--- src/rtl/apb_requester.sv ---
// APB4 requester: turns valid/ready commands into single APB transfers, one outstanding at a time.
// Optional ACCESS-phase timeout abort is built only when APB_TIMEOUT_EN is defined.
module apb_requester #(
    parameter int unsigned ADDR_W         = 16,
    parameter int unsigned DATA_W         = 32,
    parameter int unsigned TIMEOUT_CYCLES = 256
) (
    input  logic                sys_clk,
    input  logic                rst,
    input  logic                cmd_valid,
    output logic                cmd_ready,
    input  logic [ADDR_W-1:0]   cmd_addr,
    input  logic                cmd_write,
    input  logic [DATA_W-1:0]   cmd_wdata,
    input  logic [DATA_W/8-1:0] cmd_strb,
    output logic                rsp_valid,
    input  logic                rsp_ready,
    output logic [DATA_W-1:0]   rsp_rdata,
    output logic                rsp_slverr,
    output logic                rsp_timeout,
    output logic [ADDR_W-1:0]   paddr,
    output logic                pwrite,
    output logic                psel,
    output logic                penable,
    output logic [DATA_W/8-1:0] pstrb,
    output logic [DATA_W-1:0]   pwdata,
    input  logic [DATA_W-1:0]   prdata,
    input  logic                pready,
    input  logic                pslverr
);

    localparam int unsigned STRB_W = DATA_W / 8;

    if ((DATA_W % 8) != 0 || DATA_W == 0) begin : gen_bad_data_w
        $error("apb_requester: DATA_W must be a non-zero multiple of 8");
    end
    if (TIMEOUT_CYCLES < 2) begin : gen_bad_timeout
        $error("apb_requester: TIMEOUT_CYCLES must be >= 2");
    end

    typedef enum logic [1:0] {StIdle, StSetup, StAccess, StResp} state_e;

    state_e              state_q, state_d;
    logic                cmd_ready_q, cmd_ready_d;
    logic                rsp_valid_q, rsp_valid_d;
    logic [DATA_W-1:0]   rsp_rdata_q, rsp_rdata_d;
    logic                rsp_slverr_q, rsp_slverr_d;
    logic [ADDR_W-1:0]   paddr_q, paddr_d;
    logic                pwrite_q, pwrite_d;
    logic                psel_q, psel_d;
    logic                penable_q, penable_d;
    logic [STRB_W-1:0]   pstrb_q, pstrb_d;
    logic [DATA_W-1:0]   pwdata_q, pwdata_d;

`ifdef APB_TIMEOUT_EN
    localparam int unsigned      CNT_W        = $clog2(TIMEOUT_CYCLES) + 1;
    localparam logic [CNT_W-1:0] TIMEOUT_LAST = CNT_W'(TIMEOUT_CYCLES - 1);

    logic [CNT_W-1:0] cnt_q, cnt_d;
    logic             rsp_timeout_q, rsp_timeout_d;
`endif

    always_comb begin
        state_d      = state_q;
        paddr_d      = paddr_q;
        pwrite_d     = pwrite_q;
        pstrb_d      = pstrb_q;
        pwdata_d     = pwdata_q;
        rsp_rdata_d  = rsp_rdata_q;
        rsp_slverr_d = rsp_slverr_q;
`ifdef APB_TIMEOUT_EN
        cnt_d         = cnt_q;
        rsp_timeout_d = rsp_timeout_q;
`endif

        unique case (state_q)
            StIdle: begin
                if (cmd_valid) begin
                    state_d  = StSetup;
                    paddr_d  = cmd_addr;
                    pwrite_d = cmd_write;
                    // Reads drive zero strobes and data on the bus.
                    pstrb_d  = cmd_write ? cmd_strb : '0;
                    pwdata_d = cmd_write ? cmd_wdata : '0;
                end
            end
            StSetup: begin
                state_d = StAccess;
`ifdef APB_TIMEOUT_EN
                cnt_d   = '0;
`endif
            end
            StAccess: begin
                if (pready) begin
                    state_d       = StResp;
                    rsp_rdata_d   = pwrite_q ? '0 : prdata;
                    rsp_slverr_d  = pslverr;
`ifdef APB_TIMEOUT_EN
                    rsp_timeout_d = 1'b0;
`endif
                end
`ifdef APB_TIMEOUT_EN
                // cnt_q counts earlier wait cycles, so this is the last allowed ACCESS cycle.
                else if (cnt_q == TIMEOUT_LAST) begin
                    state_d       = StResp;
                    rsp_rdata_d   = '0;
                    rsp_slverr_d  = 1'b1;
                    rsp_timeout_d = 1'b1;
                end else begin
                    cnt_d = cnt_q + CNT_W'(1);
                end
`endif
            end
            StResp: begin
                if (rsp_ready) begin
                    state_d = StIdle;
                end
            end
            default: state_d = StIdle;
        endcase

        // Outputs are registered, so they are decoded from the next state.
        cmd_ready_d = (state_d == StIdle);
        psel_d      = (state_d == StSetup) || (state_d == StAccess);
        penable_d   = (state_d == StAccess);
        rsp_valid_d = (state_d == StResp);
    end

    always_ff @(posedge sys_clk) begin
        if (rst) begin
            state_q      <= StIdle;
            cmd_ready_q  <= 1'b1;
            rsp_valid_q  <= 1'b0;
            rsp_rdata_q  <= '0;
            rsp_slverr_q <= 1'b0;
            paddr_q      <= '0;
            pwrite_q     <= 1'b0;
            psel_q       <= 1'b0;
            penable_q    <= 1'b0;
            pstrb_q      <= '0;
            pwdata_q     <= '0;
        end else begin
            state_q      <= state_d;
            cmd_ready_q  <= cmd_ready_d;
            rsp_valid_q  <= rsp_valid_d;
            rsp_rdata_q  <= rsp_rdata_d;
            rsp_slverr_q <= rsp_slverr_d;
            paddr_q      <= paddr_d;
            pwrite_q     <= pwrite_d;
            psel_q       <= psel_d;
            penable_q    <= penable_d;
            pstrb_q      <= pstrb_d;
            pwdata_q     <= pwdata_d;
        end
    end

`ifdef APB_TIMEOUT_EN
    always_ff @(posedge sys_clk) begin
        if (rst) begin
            cnt_q         <= '0;
            rsp_timeout_q <= 1'b0;
        end else begin
            cnt_q         <= cnt_d;
            rsp_timeout_q <= rsp_timeout_d;
        end
    end

    assign rsp_timeout = rsp_timeout_q;
`else
    assign rsp_timeout = 1'b0;
`endif

    assign cmd_ready  = cmd_ready_q;
    assign rsp_valid  = rsp_valid_q;
    assign rsp_rdata  = rsp_rdata_q;
    assign rsp_slverr = rsp_slverr_q;
    assign paddr      = paddr_q;
    assign pwrite     = pwrite_q;
    assign psel       = psel_q;
    assign penable    = penable_q;
    assign pstrb      = pstrb_q;
    assign pwdata     = pwdata_q;

endmodule
--- config.mk ---
export PLATFORM = ihp-sg13g2
export DESIGN_NAME = apb_requester
export DESIGN_NICKNAME = d
export VERILOG_FILES = /design/src/rtl/apb_requester.sv
export SDC_FILE = /design/constraint.sdc
export NUM_CORES = 1
export LEC_CHECK = 0
export BUFFER_PORTS_ARGS = -buffer_cell sg13g2_buf_2
export CAP_MARGIN = 0
export CORE_UTILIZATION = 50
export CTS_BUF_LIST = sg13g2_buf_16
export DETAILED_ROUTE_END_ITERATION = 10
export GPL_TIMING_DRIVEN = 0
export HOLD_SLACK_MARGIN = 0.15
export PLACE_DENSITY = 0.82
export SYNTH_ARGS = -nofsm -noshare
export SYNTH_HDL_FRONTEND = slang
export SYNTH_SLANG_ARGS = --single-unit
--- constraint.sdc ---
create_clock -name sys_clk -period 1.4 [get_ports sys_clk]
set_clock_uncertainty 0.2 [all_clocks]
set_input_delay 0.28 -clock sys_clk [delete_from_list [all_inputs] [get_ports sys_clk]]
set_output_delay 0.28 -clock sys_clk [all_outputs]
set_load 0.01 [all_outputs]
# Yosys cells after proc, flatten, opt, wreduce, memory -nomap -nowiden
# Cells that the tools add are included.
# word_totals
register_bits	92
in_bits	91
out_inout_bits	91
word_cells	29
# classes
eq_ne	6
muxes	7
n_reduce_logical	5
# ops
operator	count
$mux W32	2
$eq A2 B2 Y1 const B	4
$pmux W2 S4	1
$mux W2	3
$eq A2 B1 Y1 const B	2
$logic_not A2 Y1	2
$mux W4	1
$reduce_and A2 Y1	2
$logic_or A1 B1 Y1	1

# Logic depth before layout (Yosys ltp)
# Gate-level depths: netlist (run 1).
# depth
depth_word	4
depth_mapped	5
ltp_nobuf	3

# Least setup slack after synthesis (run 1)
# OpenSTA, ideal clock, no wires.
# synth_timing
path_kind	input to register
from	input port cmd_write
to	register pstrb_q[0] (netlist: pstrb[0])
setup_ns	0.126
arrival_time_ns	0.717
t_required_ns	1.074
slack_ns	0.356
stages	4
path_buffers	2
path_cell_list	buf_1 -> buf_2 -> nand4_1 -> a21oi_1
# synth_between
elab_chain_cells	1
# synth_rtl
element	line	rtl
start, declared	13	input logic cmd_write,
$mux W4	83	pstrb_d = cmd_write ? cmd_strb : '0;
end signal, assigned	152	pstrb_q <= pstrb_d;
end, declared	52	logic [STRB_W-1:0] pstrb_q, pstrb_d;
# Every way passes these cells.
# A chain may end at the register's enable or synchronous reset.

# Worst setup path after layout (run 1)
# layout_timing
from	register state_q[0]
to	register rsp_rdata_q[2] (netlist: rsp_rdata[2])
# layout_between
elab_chain_cells	2
# layout_rtl
element	line	rtl
start, declared	43	state_e state_q, state_d;
start signal, assigned	131	state_q <= StIdle;
start signal, assigned	143	state_q <= state_d;
$eq A2 B2 Y1	76	unique case (state_q)
$reduce_and A2 Y1 (no source line)	--	
end signal, assigned	146	rsp_rdata_q <= rsp_rdata_d;
end, declared	46	logic [DATA_W-1:0] rsp_rdata_q, rsp_rdata_d;
# Every way passes these cells.

==> results.sh, run 1 <==
export IMPL_status="finished, violations left"
export IMPL_violations="fanout limit"
export IMPL_grt_use_metal3_pct=20.01
export IMPL_root_buffer="buf_16"
export IMPL_numPortBuffers=178
export IMPL_endpoint_kind="flip-flop"
export IMPL_r2r_slack_ps=10
export IMPL_slew_violations=0
export IMPL_rsz0062_at_grt="true"
export IMPL_drive_gt1_share_pct=25.78
export IMPL_grt_busiest_layer="Metal2"
export IMPL_pre_cts_ws_ps=-234.9
export IMPL_tap_cells=0
export IMPL_synthSimpleGateAreaFrac_pct=19.01
export IMPL_finalWirelength_mm=30.95
export IMPL_placementRows=32
export IMPL_cts_tree="built"
export IMPL_cts_sinks=92
export IMPL_synth_comb_area_leader="simple AND/OR/NAND/NOR gates"
export IMPL_period_minus_slack_ps=1389
export IMPL_dr_total_vias=5827
export IMPL_synthesis_area_um2=7855
export IMPL_critPathArrivalTime_ps=1260
export IMPL_drt_iter0_drc=527
export IMPL_grt_pass1_vias=5642
export IMPL_fill_cells=316
export IMPL_dieArea_um2=25710
export IMPL_via_per_inst=6.082
export IMPL_worst_endpoint_required_ps=1270
export IMPL_numCtsBuffers=17
export IMPL_post_drt_wl_per_cell_um=32.31
export IMPL_yosysUniqueCellTypes=21
export IMPL_synth_xor_area_share_pct=0
export IMPL_drc=0
export IMPL_power_density_nw_per_um2=534.8
export IMPL_drv_fanout=1
export IMPL_finalWorstSetupSlack_ps=11.27
export IMPL_ant_nets=0
export IMPL_final_min_period_over_clock_period_pct=99.19
export IMPL_fin_nets=1047
export IMPL_hold_ws_ps=138.3
export IMPL_ys_top_cells_by_area="dfrbpq_1 (57%), a21oi_1 (10%), o21ai_1 (6.2%)"
export IMPL_total_power_mw=7.532
export IMPL_antenna_found_initial=0
export IMPL_hold_violations=0
export IMPL_synth_most_common_cell="dfrbpq_1"
export IMPL_use_metal2_pct=41.99
export IMPL_track_usage_pct=15.19
export IMPL_setup_worst_path_start_class="flip-flop"
export IMPL_pin_count=182
export IMPL_initial_core_util_pct=52.03
export IMPL_grt_max_degree=17
export IMPL_ir_drop_v=0.01253
export IMPL_die_y_um=160.3
export IMPL_place_gp_congestion=0.5617
export IMPL_synth_compound_area_share_pct=16.29
export IMPL_synth_seq_cells=92
export IMPL_clkSlewWorstSetupHoldPaths_ps=30
export IMPL_dr_pass1_iters=4
export IMPL_core_area_um2=15100
export IMPL_cts_max_path_buffers=2
export IMPL_die_w_um=160.3
export IMPL_synth_mux_area_share_pct=0.4620
export IMPL_critPathKind="reg2reg"
export IMPL_setup_viol=0
export IMPL_synth_avg_cell_area_um2=17.42
export IMPL_synthCells=451
export IMPL_clock_latency_ps=220
export IMPL_cap_violations=0
export IMPL_grt_overflow_total=0
export IMPL_ys_seq_area_share_pct=57.38
export IMPL_leakage_nw=240.4
export IMPL_grtUsagemetal4_pct=1.693
export IMPL_synth_main_ff_cell="dfrbpq_1"
export IMPL_area_growth_synth_to_final_pct=79.30
export IMPL_synth_top_area_share_pct=57.38
export IMPL_synth_area_leader_cell="dfrbpq_1"
export IMPL_grt_pass1_wl_mm=43.55
export IMPL_path_max_fanout=8
export IMPL_htree_levels=4
export IMPL_antenna_diode_count=0
export IMPL_worstMarginPinSlew_ps=222.3
export IMPL_ys_warnings_count=1
export IMPL_timing_fmax_mhz=720.1
export IMPL_synth_commonest_cells="dfrbpq_1 (92), a21oi_1 (87), o21ai_1 (54), nand2b_1 (36), nand4_1 (36)"
export IMPL_dp_hpwl_mm=16.33
export IMPL_hold_path_class="reg2reg"
export IMPL_slew_headroom_pct=91.14
## per-stage QoR
step / instances / TNS (ps) / cell area, um2 / util, %
finish: 958 / 0 / 14080 / 93.29
global route: 958 / -271.7 / 14080 / 93.29
CTS: 951 / 0 / 13910 / 92.15
detailed placement: 768 / -9122 / 10480 / 69.41
global placement: 720 / 0 / 10130 / 67.10
floorplan: 542 / 0 / 8515 / -
## state kept, by name, summed over array words and instances, names as in the netlist
name / count
pwrite: 1
penable: 1
pwdata: 32
rsp_slverr: 1
paddr: 16
rsp_rdata: 32
rsp_valid: 1
pstrb: 4
state_q: 2
psel: 1
cmd_ready: 1
## path summary, 6_finish.rpt
path | cells past startpoint | startpoint | to
max | 7 | state_q[0] | rsp_rdata[2]
min | 2 | pwdata[8] | pwdata[8]
max reg2reg | 7 | state_q[0] | rsp_rdata[2]
min reg2reg | 2 | pwdata[8] | pwdata[8]
## cell usage in the layout, fill, tap and decap left out
master,n
nand2b_1,35
a21oi_2,3
nand2_1,33
inv_1,5
dlygate4sd3_1,162
tiehi,92
dfrbpq_1,90
nand3_1,18
a21oi_1,84
or2_1,2
o21ai_1,54
buf_8,5
buf_1,58
mux2_1,2
nor2b_1,34
nand3b_1,1
dfrbpq_2,2
buf_2,201
buf_4,18
nand2b_2,1
nand4_1,36
tielo,1
nor3_1,1
and2_1,1
buf_16,17
nor2_1,2
## cells by family after synthesis
| group | after synthesis |
|---|---|
| compound gates | 141 |
| mux | 2 |
| other cells | 2 |
| flops | 92 |
| buf+inv | 50 |
| simple gates | 164 |
## area by class of cell
type                            instances  area (um2)  share of cell area, %
Sequential cell                        92        4511                  32.03
Clock inverter                          4       21.77                 0.1546
Inverter                                1       5.443                0.03865
Buffer                                 48       511.7                  3.633
Timing Repair Buffer                  396        4757                  33.78
Tie cell                               93       675.0                  4.793
Multi-Input combinational cell        307        2830                  20.10
Clock buffer                           17       771.1                  5.475
## worst max-delay path, stage by stage, from the launching register on
cell and delay, ps:
dfrbpq_2 220, nand3b_1 180, buf_4 130, buf_4 100
buf_4 90, buf_4 90, nand2b_1 110, a21oi_1 110
## power breakdown
| part | total, mW | internal (mW) | switching [mW] |
|---|---|---|---|
| clock network | 2.63 | 1.76 | 0.866 |
| registers | 3.77 | 3.73 | 0.0487 |
| logic | 1.13 | 0.596 | 0.536 |
| total | 7.53 | 6.08 | 1.45 |
## timing repair
action                     CTS  global route
pin swaps                    1            11
setup endpoints to repair   61            70
hold endpoints to repair    87             4
hold buffers               159             4
resized for setup           10            24
setup buffers                3             5
## per-layer routing
metal / share of wire (%) / wire, um
Metal5: 0.21 / 65
Metal4: 9.8 / 3019
Metal3: 38 / 11780
Metal2: 52 / 16080
(Power assumes the default switching activity.)
==> run 2: changes to the inputs <==
CORE_UTILIZATION = 54   (was 50)
PLACE_DENSITY = 0.87   (was 0.82)
clock period = 1.6 ns   (was 1.4 ns; I/O delays follow)
==> results.sh, run 2 (synthesized netlist as in run 1, its figures left out) <==
export IMPL_status="finished, violations left"
export IMPL_violations="fanout limit, setup timing"
export IMPL_p_int_mw=5.286
export IMPL_leakage_nw=217.8
export IMPL_grt_pass1_wl_mm=47.35
export IMPL_cap_violations=0
export IMPL_slew_headroom_pct=89.86
export IMPL_dp_hpwl_mm=16.55
export IMPL_setup_worst_path_start_class="flip-flop"
export IMPL_design_area_um2=13750
export IMPL_clkSlewWorstSetupHoldPaths_ps=30
export IMPL_p_clk_share_pct=35.4
export IMPL_critPathArrivalTime_ps=1460
export IMPL_finalWorstSetupSlack_ps=-4.222
export IMPL_critPathKind="reg2reg"
export IMPL_crit_slowest_cell="dfrbpq_1"
export IMPL_startpoint="state_q[0]"
export IMPL_tap_cells=0
export IMPL_clock_latency_ps=220
export IMPL_grt_pass1_vias=5898
export IMPL_hold_ws_ps=178.8
export IMPL_hold_violations=0
export IMPL_total_power_mw=6.681
export IMPL_htree_levels=4
export IMPL_antenna_found_initial=0
export IMPL_pwr_share_comb_pct=15.1
export IMPL_ant_nets=0
export IMPL_dr_total_vias=6659
export IMPL_worst_endpoint_required_ps=1460
export IMPL_cts_tree="built"
export IMPL_min_from="prdata[11]"
export IMPL_fin_tns_setup_ps=-6.580
export IMPL_drive_gt1_share_pct=24.79
export IMPL_use_metal2_pct=49.18
export IMPL_numCtsBuffers=17
export IMPL_worstMarginPinSlew_ps=254.3
export IMPL_period_minus_slack_ps=1604
export IMPL_antenna_diode_count=0
export IMPL_post_drt_wl_per_cell_um=39.90
export IMPL_dieArea_um2=24210
export IMPL_pin_count=182
export IMPL_track_usage_pct=17.88
export IMPL_crit_top_cell="buf_2"
export IMPL_die_y_um=155.6
export IMPL_final_cells=940
export IMPL_cts_sinks=92
export IMPL_drt_iter0_drc=1073
export IMPL_r2r_end="rsp_rdata[7]"
export IMPL_netSwitchingFraction_pct=20.89
export IMPL_dp_cells=768
export IMPL_path_max_fanout=8
export IMPL_grtUsagemetal4_pct=4.238
export IMPL_placementRows=31
export IMPL_cts_max_path_buffers=2
export IMPL_area_growth_synth_to_final_pct=75.07
export IMPL_fill_cells=121
export IMPL_grt_overflow_total=0
export IMPL_hold_depth=4
export IMPL_r2r_slack_ps=-4
export IMPL_endpoint_kind="flip-flop"
export IMPL_ir_drop_v=0.01028
export IMPL_final_min_period_over_clock_period_pct=100.3
export IMPL_final_common_cell="buf_2"
export IMPL_grt_max_degree=17
export IMPL_crit_chain="nand3b_1 -> buf_4 -> buf_2 -> buf_2 -> buf_1 -> nand2_1 -> a21oi_1"
export IMPL_drv_fanout=1
export IMPL_p_sw_mw=1.395
export IMPL_crit_family="buffers and inverters"
export IMPL_numPortBuffers=178
export IMPL_power_density_nw_per_um2=485.9
export IMPL_initial_core_util_pct=55.86
export IMPL_die_w_um=155.6
export IMPL_place_area_um2=10480
export IMPL_critical_path_max_stage_delay_ps=240
export IMPL_reg2reg_from="state_q[0]"
export IMPL_finalWirelength_mm=37.51
export IMPL_pre_cts_ws_ps=-94.38
export IMPL_core_area_um2=14060
export IMPL_slew_violations=0
export IMPL_drc=0
export IMPL_cp_endpoint="rsp_rdata[7]"
export IMPL_timing_fmax_mhz=623.4
export IMPL_root_buffer="buf_16"
export IMPL_layout_common_cells="buf_2 (201), dlygate4sd3_1 (150), dfrbpq_1 (92), tiehi (92), a21oi_1 (87)"
export IMPL_dr_pass1_iters=5
export IMPL_worstRegToRegCells=7
export IMPL_critical_path_depth=7
export IMPL_seqPwrFrac_pct=49.5
export IMPL_fin_util_pct=97.79
export IMPL_hold_path_class="in2reg"
export IMPL_path_buf_inv=4
export IMPL_grt_use_metal3_pct=21.90
export IMPL_via_per_inst=7.084
export IMPL_setup_viol=2
export IMPL_grt_busiest_layer="Metal2"
export IMPL_place_gp_congestion=0.5748
export IMPL_fin_nets=1029
## run 2: cell types whose count changed in the layout (fill, tap and decap cells not counted), sizes merged
cell	delta
buf	-6
dlygate4sd3	-12
## run 2: cell type report
type                       instances  area (um2)  area share [%]
buffer                            49       518.9           3.774
clock buffer                      17       771.1           5.608
clock inverter                     4       21.77          0.1583
inverter                           1       5.443         0.03958
multi-input combinational        307        2809           20.42
sequential                        92        4507           32.77
tie                               93       675.0           4.908
timing repair buffer             377        4443           32.31
## run 2: worst min-delay path by stage
stage                         end
floorplan           rsp_rdata[14]
global placement    rsp_rdata[21]
detailed placement  rsp_rdata[13]
CTS                 rsp_rdata[31]
global route        rsp_rdata[11]
finish              rsp_rdata[11]
## run 2: power groups by stage
stage | Sequential, mW | Combinational, mW | Clock [mW]
finish | 3.31 | 1.01 | 2.37
detailed placement | 3.32 | 0.640 | 0
floorplan | 3.34 | 0.334 | 0
CTS | 3.29 | 0.858 | 2.25
global placement | 3.32 | 0.580 | 0
global route | 3.31 | 1.05 | 2.42
## run 2: per-layer routing
layer,up-vias,routed length (um)
Metal3,897,13020
Metal2,3223,17000
Metal4,18,7442
Metal5,-,46
Metal1,2521,-
## run 2: what timing repair did
item | CTS | global route
setup buffers | 0 | 1
endpoints found under the hold margin | 85 | 0
setup endpoints to repair | 0 | 70
gates resized for setup | 0 | 11
hold buffers | 150 | 0
## run 2: tightest hold or removal path: cells and delay by family
kind	cells	cell delay, ps
compound gates	1	70
buf+inv	1	60
simple gates	2	110
==> run 3: changes to the inputs <==
ABC_AREA = 1   (was default)
CORE_UTILIZATION = 53   (was 54)
==> results.sh, run 3 <==
export IMPL_drt_metal2_wl_mm=16.05
export IMPL_track_usage_pct=17.74
export IMPL_dp_hpwl_mm=15.41
export IMPL_hold_depth=2
export IMPL_placementRows=31
export IMPL_place_gp_congestion=0.5752
export IMPL_wl_metal3_mm=12.48
export IMPL_synth_xor_area_share_pct=0
export IMPL_synth_mux_area_share_pct=0
export IMPL_die_y_um=154.5
export IMPL_top_layer_used="Metal5"
export IMPL_fin_util_pct=95.42
export IMPL_clock_latency_ps=210
export IMPL_power_density_nw_per_um2=505.6
export IMPL_worstMarginPinSlew_ps=248.5
export IMPL_dr_wl_metal4_mm=7.060
export IMPL_finalWorstSetupSlack_ps=-0.1174
export IMPL_drive_gt1_share_pct=30.61
export IMPL_via_per_inst=6.960
export IMPL_dieArea_um2=23860
export IMPL_cts_tree="built"
export IMPL_total_power_mw=6.730
export IMPL_antenna_found_initial=0
export IMPL_drv_fanout=1
export IMPL_fill_cells=225
export IMPL_r2r_slack_ps=10
export IMPL_worstRegToRegCells=8
export IMPL_fin_tns_setup_ps=-0.1174
export IMPL_reg2reg_from="state_q[1]"
export IMPL_layout_common_cells="buf_2 (198), dlygate4sd3_1 (135), tiehi (92), dfrbpq_1 (90), a21oi_1 (68)"
export IMPL_critPathArrivalTime_ps=1470
export IMPL_fin_nets=971
export IMPL_ys_seq_area_share_pct=59.58
export IMPL_final_common_cell="buf_2"
export IMPL_root_buffer="buf_16"
export IMPL_ys_top_cells_by_area="dfrbpq_1 (60%), a21oi_1 (8.5%), nor2_1 (6.3%)"
export IMPL_dr_pass1_iters=6
export IMPL_critPathKind="in2reg"
export IMPL_clkSlewWorstSetupHoldPaths_ps=30
export IMPL_post_drt_wl_per_cell_um=40.54
export IMPL_yosysUniqueCellTypes=19
export IMPL_dr_total_vias=6139
export IMPL_ant_nets=0
export IMPL_leakage_nw=214.7
export IMPL_die_w_um=154.5
export IMPL_status="finished, violations left"
export IMPL_synth_main_ff_cell="dfrbpq_1"
export IMPL_setup_worst_path_start_class="input pin"
export IMPL_initial_core_util_pct=54.23
export IMPL_drt_iter0_drc=879
export IMPL_grt_pass1_vias=5550
export IMPL_slew_violations=0
export IMPL_synth_area_leader_cell="dfrbpq_1"
export IMPL_drc=0
export IMPL_endpoint_kind="flip-flop"
export IMPL_violations="fanout limit, setup timing"
export IMPL_ir_drop_v=0.009624
export IMPL_core_area_um2=13950
export IMPL_area_growth_synth_to_final_pct=75.96
export IMPL_synthSimpleGateAreaFrac_pct=23.27
export IMPL_period_minus_slack_ps=1600
export IMPL_hold_violations=0
export IMPL_synth_most_common_cell="dfrbpq_1"
export IMPL_slew_headroom_pct=90.09
export IMPL_antenna_diode_count=0
export IMPL_grt_pass1_wl_mm=46.09
export IMPL_path_max_fanout=8
export IMPL_finalWirelength_mm=35.75
export IMPL_final_min_period_over_clock_period_pct=100.0
export IMPL_ys_warnings_count=1
export IMPL_numCtsBuffers=17
export IMPL_grt_overflow_total=0
export IMPL_min_from="pwdata[27]"
export IMPL_pin_count=182
export IMPL_htree_levels=4
export IMPL_synth_top_area_share_pct=59.58
export IMPL_cts_max_path_buffers=2
export IMPL_synth_compound_area_share_pct=8.515
export IMPL_synth_commonest_cells="dfrbpq_1 (92), a21oi_1 (71), nor2_1 (66), nand2_1 (47), nor3_1 (44)"
export IMPL_timing_fmax_mhz=625.0
export IMPL_synthCells=417
export IMPL_final_cells=882
export IMPL_dp_cells=724
export IMPL_tap_cells=0
export IMPL_hold_path_class="reg2reg"
export IMPL_cts_sinks=92
export IMPL_synthesis_area_um2=7564
export IMPL_worst_endpoint_required_ps=1470
export IMPL_synth_comb_area_leader="simple AND/OR/NAND/NOR gates"
export IMPL_grt_max_degree=17
export IMPL_cap_violations=0
export IMPL_synth_seq_cells=92
export IMPL_r2r_end="pwdata[24]"
export IMPL_setup_viol=1
export IMPL_worstHoldEndpoint="pwdata[27]"
export IMPL_synth_avg_cell_area_um2=18.14
export IMPL_numPortBuffers=177
-- run 3: worst max-delay path by stage --
stage,slack (ps),cells after the start,startpoint,to
after floorplan,530,6,cmd_valid,paddr[10]
after global placement,410,4,rst,pwdata[22]
after detailed placement,-240,9,cmd_valid,pwdata[11]
after CTS,20,8,cmd_valid,paddr[0]
after global routing,-70,9,cmd_valid,pwdata[3]
final,-0.1,9,cmd_valid,pwdata[3]
-- run 3: what timing repair did --
| item | CTS | global route |
|---|---|---|
| endpoints found under the hold margin | 86 | 5 |
| endpoints found under the setup margin | 16 | 72 |
| gates cloned | 0 | 0 |
| pin swaps | 0 | 2 |
| hold buffers | 150 | 5 |
| resized for setup | 1 | 45 |
| setup buffers | 0 | 1 |
-- run 3: cell type report --
| type | count | area, um2 | share of cell area [%] |
|---|---|---|---|
| clock inverter | 4 | 21.77 | 0.1636 |
| tie | 93 | 675.0 | 5.071 |
| timing repair buffer | 353 | 4200 | 31.56 |
| multi-input combinational | 276 | 2486 | 18.68 |
| buffer | 41 | 606.0 | 4.553 |
| inverter | 6 | 39.92 | 0.2999 |
| clock buffer | 17 | 771.1 | 5.793 |
| sequential | 92 | 4511 | 33.89 |
-- run 3: cell families (layout without fill, tap and decap cells) --
family,count (synthesis),in the layout
AO/OA/AOI/OAI,71,71
buffers and inverters,47,421
flip-flops,92,92
other,2,93
AND/OR/NAND/NOR,205,205
-- run 3: metrics by stage --
stage	hold slack, ps	cell area [um2]	worst slack [ps]
after detailed placement	90.96	10110	-242.8
after global placement	90.38	9830	412.3
after global routing	153.6	13310	-74.00
after floorplan	102.8	8225	534.8
after CTS	117.8	13360	15.66
final	137.8	13310	-0.1174
-- run 3: metal layers --
layer,global-route usage (%),up-vias
Metal3,22.13,811
Metal4,4.278,40
Metal5,0,-
Metal1,-,2336
Metal2,48.28,2952
-- run 3: report_power, final --
| group | total, mW | switching [mW] | internal (mW) |
|---|---|---|---|
| combinational | 1.03 | 0.521 | 0.505 |
| sequential | 3.36 | 0.0668 | 3.30 |
| clock | 2.34 | 0.799 | 1.54 |
| total | 6.73 | 1.39 | 5.34 |
-- run 3: critical path: stages --
cell     delay, ps
buf_8           60
buf_2          130
nand2_2         90
buf_8           90
buf_4          140
buf_8          100
buf_1          220
nand2_1        170
a21oi_1        140
